[src/rtl/npu_param_loader.sv]
// npu_param_loader: deserialises a valid/ready word stream into the packed NPU parameter buses.
// Optional macro NPU_PARAM_CHECKSUM_EN appends a mod-2^DATA_WIDTH sum word to every frame.
module npu_param_loader #(
   parameter int unsigned IN_N       = 2,
   parameter int unsigned HIDDEN_N   = 2,
   parameter int unsigned OUT_N      = 2,
   parameter int unsigned DATA_WIDTH = 8,
   localparam int unsigned W1    = HIDDEN_N * IN_N,
   localparam int unsigned B1    = HIDDEN_N,
   localparam int unsigned W2    = OUT_N * HIDDEN_N,
   localparam int unsigned B2    = OUT_N,
   localparam int unsigned TOTAL = W1 + B1 + W2 + B2,
   localparam int unsigned CW    = $clog2(TOTAL + 2)
) (
   input  logic                       clk,
   input  logic                       rst_n,
   input  logic                       load_start,
   input  logic                       s_valid,
   output logic                       s_ready,
   input  logic [DATA_WIDTH-1:0]      s_data,
   input  logic                       s_last,
   output logic [W1*DATA_WIDTH-1:0]   weights1,
   output logic [B1*DATA_WIDTH-1:0]   biases1,
   output logic [W2*DATA_WIDTH-1:0]   weights2,
   output logic [B2*DATA_WIDTH-1:0]   biases2,
   output logic                       params_valid,
   output logic                       busy,
   output logic                       err,
   output logic [1:0]                 err_code,
   output logic [CW-1:0]              word_cnt
);

`ifdef NPU_PARAM_CHECKSUM_EN
   localparam int unsigned LAST = TOTAL;
`else
   localparam int unsigned LAST = TOTAL - 1;
`endif

   localparam logic [CW-1:0] LastIdx  = CW'(LAST);
   localparam logic [CW-1:0] TotalIdx = CW'(TOTAL);

   typedef enum logic [1:0] {StIdle, StLoad, StDone, StErr} state_e;

   state_e                       state_q, state_d;
   logic [CW-1:0]                cnt_q, cnt_d;
   logic [TOTAL*DATA_WIDTH-1:0]  params_q, params_d;
   logic [1:0]                   code_q, code_d;
   logic                         ready_q;
   logic                         accept;

   // load_start wins over a beat presented in the same cycle
   assign accept = s_valid & ready_q & ~load_start;

`ifdef NPU_PARAM_CHECKSUM_EN
   logic [DATA_WIDTH-1:0] sum_q, sum_d;

   always_comb begin
      sum_d = sum_q;
      if (load_start) begin
         sum_d = '0;
      end else if (accept && (cnt_q < TotalIdx)) begin
         sum_d = sum_q + s_data;
      end
   end

   always_ff @(posedge clk or negedge rst_n) begin
      if (!rst_n) begin
         sum_q <= '0;
      end else begin
         sum_q <= sum_d;
      end
   end
`endif

   always_comb begin
      state_d  = state_q;
      cnt_d    = cnt_q;
      params_d = params_q;
      code_d   = code_q;
      if (load_start) begin
         state_d = StLoad;
         cnt_d   = '0;
         code_d  = 2'd0;
      end else if (accept) begin
         cnt_d = cnt_q + CW'(1);
         if (cnt_q < TotalIdx) begin
            params_d[int'(cnt_q)*DATA_WIDTH +: DATA_WIDTH] = s_data;
         end
         if (s_last && (cnt_q != LastIdx)) begin
            state_d = StErr;
            code_d  = 2'd1;
         end else if (!s_last && (cnt_q == LastIdx)) begin
            state_d = StErr;
            code_d  = 2'd2;
         end else if (s_last) begin
`ifdef NPU_PARAM_CHECKSUM_EN
            if (s_data != sum_q) begin
               state_d = StErr;
               code_d  = 2'd3;
            end else begin
               state_d = StDone;
            end
`else
            state_d = StDone;
`endif
         end
      end
   end

   always_ff @(posedge clk or negedge rst_n) begin
      if (!rst_n) begin
         state_q  <= StIdle;
         cnt_q    <= '0;
         params_q <= '0;
         code_q   <= 2'd0;
         ready_q  <= 1'b0;
      end else begin
         state_q  <= state_d;
         cnt_q    <= cnt_d;
         params_q <= params_d;
         code_q   <= code_d;
         ready_q  <= (state_d == StLoad);
      end
   end

   assign s_ready      = ready_q;
   assign busy         = (state_q == StLoad);
   assign params_valid = (state_q == StDone);
   assign err          = (state_q == StErr);
   assign err_code     = code_q;
   assign word_cnt     = cnt_q;

   assign weights1 = params_q[0 +: W1*DATA_WIDTH];
   assign biases1  = params_q[W1*DATA_WIDTH +: B1*DATA_WIDTH];
   assign weights2 = params_q[(W1+B1)*DATA_WIDTH +: W2*DATA_WIDTH];
   assign biases2  = params_q[(W1+B1+W2)*DATA_WIDTH +: B2*DATA_WIDTH];

endmodule

[config.mk]
export PLATFORM = ihp-sg13g2
export DESIGN_NAME = npu_param_loader
export DESIGN_NICKNAME = d
export VERILOG_FILES = /design/src/rtl/npu_param_loader.sv
export SDC_FILE = /design/constraint.sdc
export NUM_CORES = 1
export LEC_CHECK = 0
export BUFFER_PORTS_ARGS = -buffer_cell sg13g2_buf_4
export CORE_UTILIZATION = 32
export CTS_CLUSTER_SIZE = 8
export DETAILED_ROUTE_END_ITERATION = 10
export PLACE_DENSITY = 0.6
export SETUP_SLACK_MARGIN = 0.4
export SLEW_MARGIN = 20
export SYNTH_ARGS = -nofsm -noshare
export SYNTH_HDL_FRONTEND = slang
export SYNTH_SLANG_ARGS = --single-unit
[constraint.sdc]
create_clock -name clk -period 3.36 [get_ports clk]
set_input_delay 0.336 -clock clk [delete_from_list [all_inputs] [get_ports clk]]
set_output_delay 0.336 -clock clk [all_outputs]
set_load 0.05 [all_outputs]
## Word level (Yosys, flattened, before mapping)

Index checks and enable logic that the tools add are counted.

- Add/subtract/negate cells: 2
- Magnitude comparators: 1
- Equality and inequality tests: 6
- Shift operators: 2
- Multiplexer cells: 12
- Bitwise gates (word level): 3
- Reduce and logical (&&, ||, !) cells: 7

Operator list:

| kind | number |
|---|---|
| $bwmux W96 | 1 |
| $shift A8 B34 Y96 const A | 1 |
| $shiftx A8 B34 Y96 | 1 |
| $neg A7 Y34 | 1 |
| $mux W2 | 9 |
| $mux W4 | 2 |
| $add A4 B1 Y4 const B | 1 |
| $eq A2 B1 Y1 const B | 2 |
| $eq A2 B2 Y1 const B | 2 |
| $eq A4 B4 Y1 const B | 1 |
| $lt A4 B4 Y1 const B | 1 |
| $ne A4 B4 Y1 const B | 1 |
| $reduce_and A3 Y1 | 1 |
| $reduce_bool A3 Y1 | 1 |
| $and A1 B1 Y1 | 2 |
| $logic_and A1 B1 Y1 | 2 |
| $reduce_and A2 Y1 | 1 |
| $reduce_bool A2 Y1 | 1 |
| $logic_not A1 Y1 | 1 |
| $not A1 Y1 | 1 |

- Register bits after elaboration: 105
- Input bits: 13
- Output and inout bits: 106
- Logic and storage cells: 38

## Logic depth before layout (Yosys ltp)

Gate-level depths: netlist of run 1.

- Word-level depth: 7
- Depth in mapped cells: 5
- Depth with buffers taken out: 3

## Worst setup path before layout of run 1

OpenSTA, ideal clock, no wires.

- Kind: register to register
- From: register cnt_q[0], in the netlist word_cnt[0]
- To: register params_q[56]
- Library setup time: 0.123 ns
- Arrival: 1.260 ns
- Data required time: 3.237 ns
- Slack: 1.976 ns
- Stages on the path, launching flop included: 5
- Path buffers: 1
- Clock period less this slack: 1.384 ns
- Cell sequence: dfrbpq_1 buf_16 nand4_1 nor3_2 mux2_1

- Cells in the longest elaborated chain, start to end: 3
- Elaborated cells between the ends (all ways): 6
- Those cells by class: 1 x add/sub; 1 x order compare; 2 x shift; 1 x mux; 1 x reduce/logical

Ends and longest elaborated chain:

| element | RTL line | source |
|---|---|---|
| start, declared | 45 | `logic [CW-1:0] cnt_q, cnt_d;` |
| start signal, assigned | 119 | `cnt_q <= cnt_d;` |
| $neg A7 Y34 | 87 | `params_d[int'(cnt_q)*DATA_WIDTH +: DATA_WIDTH] = s_data;` |
| $shiftx A8 B34 Y96 or $shift A8 B34 Y96 (tied branches) | 87 |  |
| $bwmux W96 | 87 |  |
| end signal, assigned | 120 | `params_q <= params_d;` |
| end, declared | 46 | `logic [TOTAL*DATA_WIDTH-1:0] params_q, params_d;` |

Parallel ways exist; a longest one is shown, timed or not.
A chain may end at the register's enable or synchronous reset.

## Worst setup path after layout of run 1

- From: register ready_q, in the netlist s_ready
- To: register params_q[18]

- Cells in the longest elaborated chain, start to end: 3

Ends and longest elaborated chain:

| element | RTL line | source |
|---|---|---|
| start, declared | 48 | `logic ready_q;` |
| start signal, assigned | 122 | `ready_q <= (state_d == StLoad);` |
| $and A1 B1 Y1 (2 in a row) | 52 | `assign accept = s_valid & ready_q & ~load_start;` |
| $reduce_and A3 Y1 (no source line) | -- |  |

Every way passes these cells.

==> results of run 1 <==
## final cells by class
type                    instances  area (um^2)
inverters                       3         16.3
fillers                      1390        13800
multi-input cells             165         2510
clock buffers                  17          749
flip-flops and latches        105         5140
clock inverters                 7         38.1
repair buffers                151         1950
## synthesized netlist by cell type, drive strengths merged (3+ instances only)
cell type,count
nor3,8
nand2b,6
mux2,96
nor4,8
nor2b,11
inv,3
and2,5
buf,19
dfrbpq,105
or2,4
or4,3
nor2,8
## cell families after synthesis
kind of cell / Yosys count
flops: 105
mux: 96
simple gates: 59
buf+inv: 22
compound gates: 7
xor+xnor: 3
## registers in the layout, indices dropped and copies added, names as in the netlist
register  flops
word_cnt      4
s_ready       1
err_code      2
state_q       2
params_q     96
## worst paths after layout
kind | startpoint | end | slack (ns) | cells after the start
max in group asynchronous | rst_n | params_q[84] | 2.26 | 5
min in group asynchronous | rst_n | params_q[12] | 0.26 | 1
worst max register to register | s_ready | params_q[18] | 1.73 | 3
worst max-delay path | s_ready | params_q[18] | 1.73 | 3
worst min register to register | params_q[82] | params_q[82] | 0.32 | 1
worst min-delay path | s_data[4] | params_q[20] | 0.24 | 2
## power by group through the flow
| stage | clock, uW | sequential (uW) | combinational [uW] |
|---|---|---|---|
| after detailed placement | 0 | 1950 | 561 |
| after CTS | 1090 | 1940 | 563 |
| after floorplan | 0 | 2150 | 116 |
| after global routing | 1140 | 1950 | 581 |
| after global placement | 0 | 1960 | 555 |
| final | 1080 | 1940 | 553 |
## per-layer routing
| layer | vias up | wire length, um |
|---|---|---|
| Metal5 | - | 0 |
| Metal4 | 0 | 37 |
| Metal3 | 12 | 7960 |
| Metal2 | 1232 | 8960 |
| Metal1 | 1417 | - |
## through the flow
step                      power [uW]  setup WS [ns]  std cells
after floorplan                 2270           1.98        292
after global placement          2510           1.56        424
after detailed placement        2520           1.55        424
after CTS                       3600           1.71        448
after global routing            3670           1.59        448
final                           3570           1.73        448
## worst register-to-register path, stage delays in order (launching register included)
cell,delay (ns)
dfrbpq_1,0.24
nand3b_1,0.44
nor4_2,0.57
mux2_1,0.27
==> reports/metrics.cfg, run 1 <==
[grt]
metal4_usage_pct=0
track_usage_pct=6.31
grt_pass1_vias=3010
busiest_layer=Metal2
antenna_found_initial=0
grt_overflow_total=0
grt.metal3_usage_pct=10.5
grt_max_degree=17
grt_pass1_wl_um=24700
use_metal2_pct=15.2

[final_layout]
final_cell_mix=buf_4 (118), dfrbpq_1 (105), mux2_1 (96)
finalInstanceArea_mm2=0.0104
layout_commonest_cell=buf_4
area_delta_synth_final_pct=32.2
fin_util_pct=42.9
diodes=0
drive_above_1_share_pct=32.8
nNetsFinal=456

[synthesis]
synth-xor-area-share_pct=0.553
synth_comb_area_leader=multiplexers
synth_area_mm2=0.00788
synth_compound_area_share_pct=0.990
synth_top_area_share_pct=65.3
ys_seq_elements=105
yosys-top-cells-area=dfrbpq_1 (65%), mux2_1 (22%), nor4_2 (1.4%)
syn_area_per_cell_um2=27.0
yosysUniqueCellTypes=31
synth_largest_area_cell=dfrbpq_1
syn_nets=305
synth-seq-area-share_pct=65.3
yosysWarnings=1
synth_mux_area_share_pct=22.1
synth_flop_cell=dfrbpq_1
synth_simple_gate_area_share_pct=8.22
netlist_instances=292

[pwr]
power_frac_seq_pct=54.3
p_switching_uw=757
p_comb_share_pct=15.5
p_per_area_mw_per_mm2=343
clkPwrFrac_pct=30.2
p_int_uw=2810
netSwitchingFraction_pct=21.2
leakage_uw=0.954
ir_drop_mv=2.76

[clocking]
holdBufCountCts=0
cts_setup_buffers=0
cts_made_buffers=17
cts_tree=built
clock-root-buffer=buf_8
clk_latency_ns=0.30
cts_resized=0
clk_pin_slew_ns=0.03
cts_buffer_depth=2
htree_num_levels=4
cts_sinks=105

[sta]
relSlewSlack_pct=78.0
skew_ns=0.00705
fmax_ghz=0.612
fin_crit_ns=1.63
rsz0062_at_grt=false
hold_viol_final=0
setup_viol_count_final=0
drv_fanout=1
finalCritPeriodShare_pct=48.6
report.final.slew_viol_count=0
holdWs_ns=0.245
worst_slew_pin_slew_ns=0.552
finalSetupTns_ns=0

[critical_path]
critPathArrivalTime_ns=1.81
cp_num_buf_inv=0
path_cells=nand3b_1, nor4_2, mux2_1
path_max_fanout=8
start_kind=register
cp_slowest_cell=nor4_2
required_ns=3.54
worstSetupEndpointType=register
crit_type=reg2reg
max_stage_delay_ns=0.57
critPathTopFamily=simple AND/OR/NAND/NOR gates

[detailed_routing]
num_vias=2661
routed_via_density=5.94
wl_per_cell_um=37.9
firstDrtPassIters=4
drt_iter0_drc=112
totalWireLength_um=17000
drc=0
final_antenna_net_count=0

[floorplan]
initial_core_util_pct=32.5
tapCellCount=0
ios=119
die_h_um=192
rows=41
core_mm2=0.0243
dieArea_mm2=0.0368
die_w_um=192

[placed_design]
io_buffers=118
placed_area_mm2=0.00962
hpwl_um=13300
gp_congestion=0.521

[worst_hold_path]
hold_path.class=in2reg

[outcome]
status=complete, but fails checks
violations=fanout limit

[run]
maxCapViolCount=0

(Power assumes the default switching activity.)
==> run 2: changes to the inputs <==
==> constraint.sdc (replaced) <==
create_clock -name clk -period 1.65 [get_ports clk]
set_input_delay 0.165 -clock clk [delete_from_list [all_inputs] [get_ports clk]]
set_output_delay 0.165 -clock clk [all_outputs]
set_load 0.05 [all_outputs]
==> reports/metrics.cfg, run 2 (same netlist as run 1, synthesis figures left out) <==
[floorplan]
die_h_um=192
tapCellCount=0
rows=41
initial_core_util_pct=32.5
core_mm2=0.0243
die_w_um=192
ios=119
dieArea_mm2=0.0368

[critical_path]
required_ns=1.82
start_kind=register
crit_type=reg2reg
worstSetupEndpointType=register
path_max_fanout=8
critPathArrivalTime_ns=1.33

[grt]
grt_pass1_vias=3048
grt_overflow_total=0
grt_max_degree=17
track_usage_pct=6.37
antenna_found_initial=0
grt_pass1_wl_um=25100

[sta]
setup_viol_count_final=0
hold_viol_final=0
fmax_ghz=0.867
fin_crit_ns=1.15
rsz0062_at_grt=false
skew_ns=0.0154
relSlewSlack_pct=89.1
drv_fanout=1
finalCritPeriodShare_pct=69.9
worst_slew_pin_slew_ns=0.272
report.final.slew_viol_count=0
finalSetupTns_ns=0

[final_layout]
diodes=0
layout_commonest_cell=buf_4
fin_util_pct=43.7
final_cells=465
regMostFlops=params_q
seqCellArea_mm2=0.00515
multiInputGateArea_mm2=0.00251
fillers=1384
nNetsFinal=465
finalInstanceArea_mm2=0.0106
drive_above_1_share_pct=35.7
area_delta_synth_final_pct=34.6
largest_reg_flops=96
final_cell_mix=buf_4 (118), dfrbpq_1 (100), mux2_1 (96)

[pwr]
p_per_area_mw_per_mm2=692
leakage_uw=0.945
ir_drop_mv=12.4
total_power_uw=7340

[detailed_routing]
final_antenna_net_count=0
drc=0
wl_metal2_um=9140
drt_iter0_drc=147
firstDrtPassIters=6
routed_via_density=5.85
num_vias=2722
dr_wl_metal4_um=97
totalWireLength_um=17300
wl_per_cell_um=37.1
wl_metal3_um=8020

[placed_design]
hpwl_um=13400
gp_congestion=0.503
place_inst=431
io_buffers=118
placed_area_mm2=0.00971

[clocking]
clk_pin_slew_ns=0.03
htree_num_levels=4
cts_buffer_depth=2
cts_sinks=105
cts_tree=built
clock-root-buffer=buf_8
cts_made_buffers=17
clk_latency_ns=0.30

[outcome]
violations=fanout limit
status=complete, but fails checks

[worst_hold_path]
hold_path.class=in2reg

[run]
maxCapViolCount=0

-- run 2: cell types whose count changed in the layout (fill, tap and decap cells not counted), sizes merged --
| cell | change |
|---|---|
| buf | +16 |
| dlygate4sd3 | +1 |
-- run 2: final cells by class --
class | count | area share (%)
multi-input combinational | 165 | 23.7
sequential | 105 | 48.6
inverter | 3 | 0.154
clock inverter | 7 | 0.359
timing repair buffer | 160 | 19.6
clock buffer | 25 | 7.61
-- run 2: path summary, 6_finish.rpt --
path | endpoint | cells after the start | startpoint | slack (ns)
hold / removal | word_cnt[0] | 2 | load_start | 0.03
hold reg to reg | params_q[1] | 1 | params_q[1] | 0.32
max in group asynchronous | params_q[11] | 4 | rst_n | 0.99
setup / recovery | params_q[38] | 3 | s_ready | 0.50
min in group asynchronous | params_q[90] | 1 | rst_n | 0.08
setup reg to reg | params_q[38] | 3 | s_ready | 0.50
-- run 2: stage by stage --
stage | worst slack, ns | hold WS (ns)
after global placement | 0.406 | 0.311
final | 0.497 | 0.0321
after global routing | 0.407 | 0.0297
after floorplan | 0.372 | 0.262
after detailed placement | 0.386 | 0.313
after CTS | 0.405 | 0.0125
-- run 2: report_power, final --
part           internal, uW  switching, uW
Sequential             3820            121
Clock                  1520            749
Combinational           447            685
Total                  5780           1560
-- run 2: routing by layer --
| layer | track usage, % | share of wire [%] | up-vias |
|---|---|---|---|
| Metal1 | - | - | 1455 |
| Metal2 | 15.3 | 53 | 1250 |
| Metal3 | 10.7 | 46 | 17 |
| Metal4 | 0 | 0.56 | 0 |
| Metal5 | 0 | 0 | - |
-- run 2: critical path, cell delays in order (launching register included) --
cell and delay [ns]:
dfrbpq_2 0.22, nand2_1 0.21, or4_1 0.42, mux2_1 0.18
-- run 2: timing repair --
item / in CTS / in global routing
resized for setup: 0 / 9
endpoints found under the setup margin: 0 / 69
hold buffers: 0 / 1
setup buffers: 0 / 1
hold endpoints to repair: 0 / 1
==> run 3: changes to the inputs <==
--- a/config.mk
+++ b/config.mk
@@ -5,6 +5,7 @@
 export SDC_FILE = /design/constraint.sdc
 export NUM_CORES = 1
 export LEC_CHECK = 0
+export ABC_AREA = 1
 export BUFFER_PORTS_ARGS = -buffer_cell sg13g2_buf_4
 export CORE_UTILIZATION = 32
 export CTS_CLUSTER_SIZE = 8
==> constraint.sdc (replaced) <==
create_clock -name clk -period 1.1 [get_ports clk]
set_input_delay 0.11 -clock clk [delete_from_list [all_inputs] [get_ports clk]]
set_output_delay 0.11 -clock clk [all_outputs]
set_load 0.05 [all_outputs]
==> reports/metrics.cfg, run 3 <==
[synthesis]
synth_top_area_share_pct=64.9
yosysWarnings=1
synth_comb_area_leader=simple AND/OR/NAND/NOR gates
ys_seq_elements=105
synth_compound_area_share_pct=11.0
syn_area_per_cell_um2=17.9
yosysMostFrequentCell=dfrbpq_1
netlist_instances=442
synth_area_mm2=0.00792
syn_nets=455
synth-xor-area-share_pct=0.183
yosysUniqueCellTypes=25
synth_simple_gate_area_share_pct=18.0
yosys-top-cells-area=dfrbpq_1 (65%), nand2_1 (9.3%), o21ai_1 (8.6%)
synth_commonest_cells=dfrbpq_1 (105), nand2_1 (102), o21ai_1 (75)
synth_flop_cell=dfrbpq_1
synth_mux_area_share_pct=0
synth-seq-area-share_pct=64.9
synth_largest_area_cell=dfrbpq_1

[placed_design]
io_buffers=118
placed_area_mm2=0.0103
gp_congestion=0.528
place_ws_ns=-0.00594
hpwl_um=14500

[detailed_routing]
totalWireLength_um=21200
wl_metal2_um=11900
final_antenna_net_count=0
drc=0
dr_wl_metal4_um=460
drt_iter0_drc=245
num_vias=4176
firstDrtPassIters=4
wl_metal3_um=8820
wl_per_cell_um=26.5
routed_via_density=5.23

[clocking]
clock-root-buffer=buf_8
htree_num_levels=4
cts_made_buffers=17
cts_buffer_depth=2
cts_sinks=105
clk_pin_slew_ns=0.03
cts_tree=built
clk_latency_ns=0.31

[sta]
rsz0062_at_grt=true
setup_viol_count_final=0
drv_fanout=1
fin_crit_ns=1.07
report.final.slew_viol_count=0
skew_ns=0.0102
fmax_ghz=0.937
layout_setup_ws_ns=0.0333
worst_slew_pin_slew_ns=0.224
relSlewSlack_pct=91.0
hold_viol_final=0
finalCritPeriodShare_pct=97.0

[grt]
grt_pass1_wl_um=31200
grt_overflow_total=0
track_usage_pct=7.63
antenna_found_initial=0
grt_max_degree=17
grt_pass1_vias=4305

[critical_path]
crit_type=reg2reg
path_max_fanout=6
cp_num_buf_inv=2
path_cells=nand3_1, buf_8, nor4_2, nand2_2, buf_2, o21ai_1
max_stage_delay_ns=0.19
critPathTopFamily=simple AND/OR/NAND/NOR gates
rrSetupSlack_ns=0.03
crit_start=s_ready
r2r-start=s_ready
start_kind=register
worstSetupEndpointType=register
required_ns=1.27
critPathArrivalTime_ns=1.24
cp_slowest_cell=dfrbpq_2

[floorplan]
core_mm2=0.0243
tapCellCount=0
dieArea_mm2=0.0370
die_h_um=192
initial_core_util_pct=32.6
ios=119
rows=41
die_w_um=192

[outcome]
status=complete, but fails checks
violations=fanout limit

[final_layout]
final_cell_mix=buf_1 (154), buf_8 (148), dfrbpq_2 (104)
area_delta_synth_final_pct=82.6
fillers=1202
nNetsFinal=799
largest_reg_flops=96
diodes=0
regMostFlops=params_q
drive_above_1_share_pct=53.9
finalInstanceArea_mm2=0.0145
layout_commonest_cell=buf_1

[run]
maxCapViolCount=0

[worst_hold_path]
hold_path.class=in2async

[pwr]
total_power_uw=11800
ir_drop_mv=12.1
p_per_area_mw_per_mm2=818
leakage_uw=0.795

## run 3: cell count changes after synthesis, moves of 6 or more
cell and change:
o21ai_1 +73, buf_1 -10, nand2_1 +101, buf_2 +7
nand3_1 +22, nor2b_1 -6, nor2_1 +16, inv_1 +39
a21oi_1 +18, mux2_1 -96, nand2_2 +8
## run 3: kinds of logic (layout without fill, tap and decap cells)
group | Yosys count | count (layout)
flops | 105 | 105
simple gates | 176 | 176
compound gates | 96 | 96
xor+xnor | 1 | 1
buf+inv | 64 | 421
## run 3: worst reg2reg max path: stages, from the launching register on
cell and delay (ns):
dfrbpq_2 0.19, nand3_1 0.12, buf_8 0.12, nor4_2 0.17, nand2_2 0.14, buf_2 0.12, o21ai_1 0.10
## run 3: repair_timing
action                                  CTS  global route
resized for setup                       311            64
pin swaps                                23            21
setup buffers                           105            46
endpoints found under the setup margin  210           211
hold buffers                              3             0
hold endpoints to repair                  3             0
## run 3: path summary, 6_finish.rpt
check	end	cells after the start
min reg2reg	params_q[6]	2
max reg2reg	params_q[86]	6
min	state_q[0]	1
min in group clk	err_code[1]	4
max	params_q[86]	6
max in group asynchronous	params_q[78]	3
## run 3: area by class of cell
cell class | instances | area (um^2) | area share [%]
Inverter | 47 | 319 | 2.21
Clock buffer | 25 | 807 | 5.58
Clock inverter | 7 | 38.1 | 0.263
Multi-Input combinational cell | 273 | 2660 | 18.4
Sequential cell | 105 | 5330 | 36.9
Timing Repair Buffer | 342 | 5310 | 36.7
## run 3: metal layers
layer,share of wire [%],up-vias,global-route usage (%)
Metal4,2.2,0,0.145
Metal3,42,71,11.9
Metal2,56,1880,19.3
Metal1,-,2225,-
Metal5,0,-,0
## run 3: per-stage QoR
| step | std cells | TNS (ns) | hold slack [ns] | utilization, % |
|---|---|---|---|---|
| 2_1_floorplan | 442 | 0 | 0.207 | - |
| 3_3_place_gp | 613 | 0 | 0.279 | 42.2 |
| 3_5_place_dp | 613 | -0.0106 | 0.283 | 42.2 |
| 4_1_cts | 753 | 0 | 0.0204 | 56.3 |
| 5_1_grt | 799 | -0.136 | 0.0203 | 59.5 |
| 6_report | 799 | 0 | 0.0380 | 59.5 |
## run 3: report_power, final
group	switching (uW)	internal [uW]
sequential	216	5730
clock	1170	2280
combinational	1250	1190
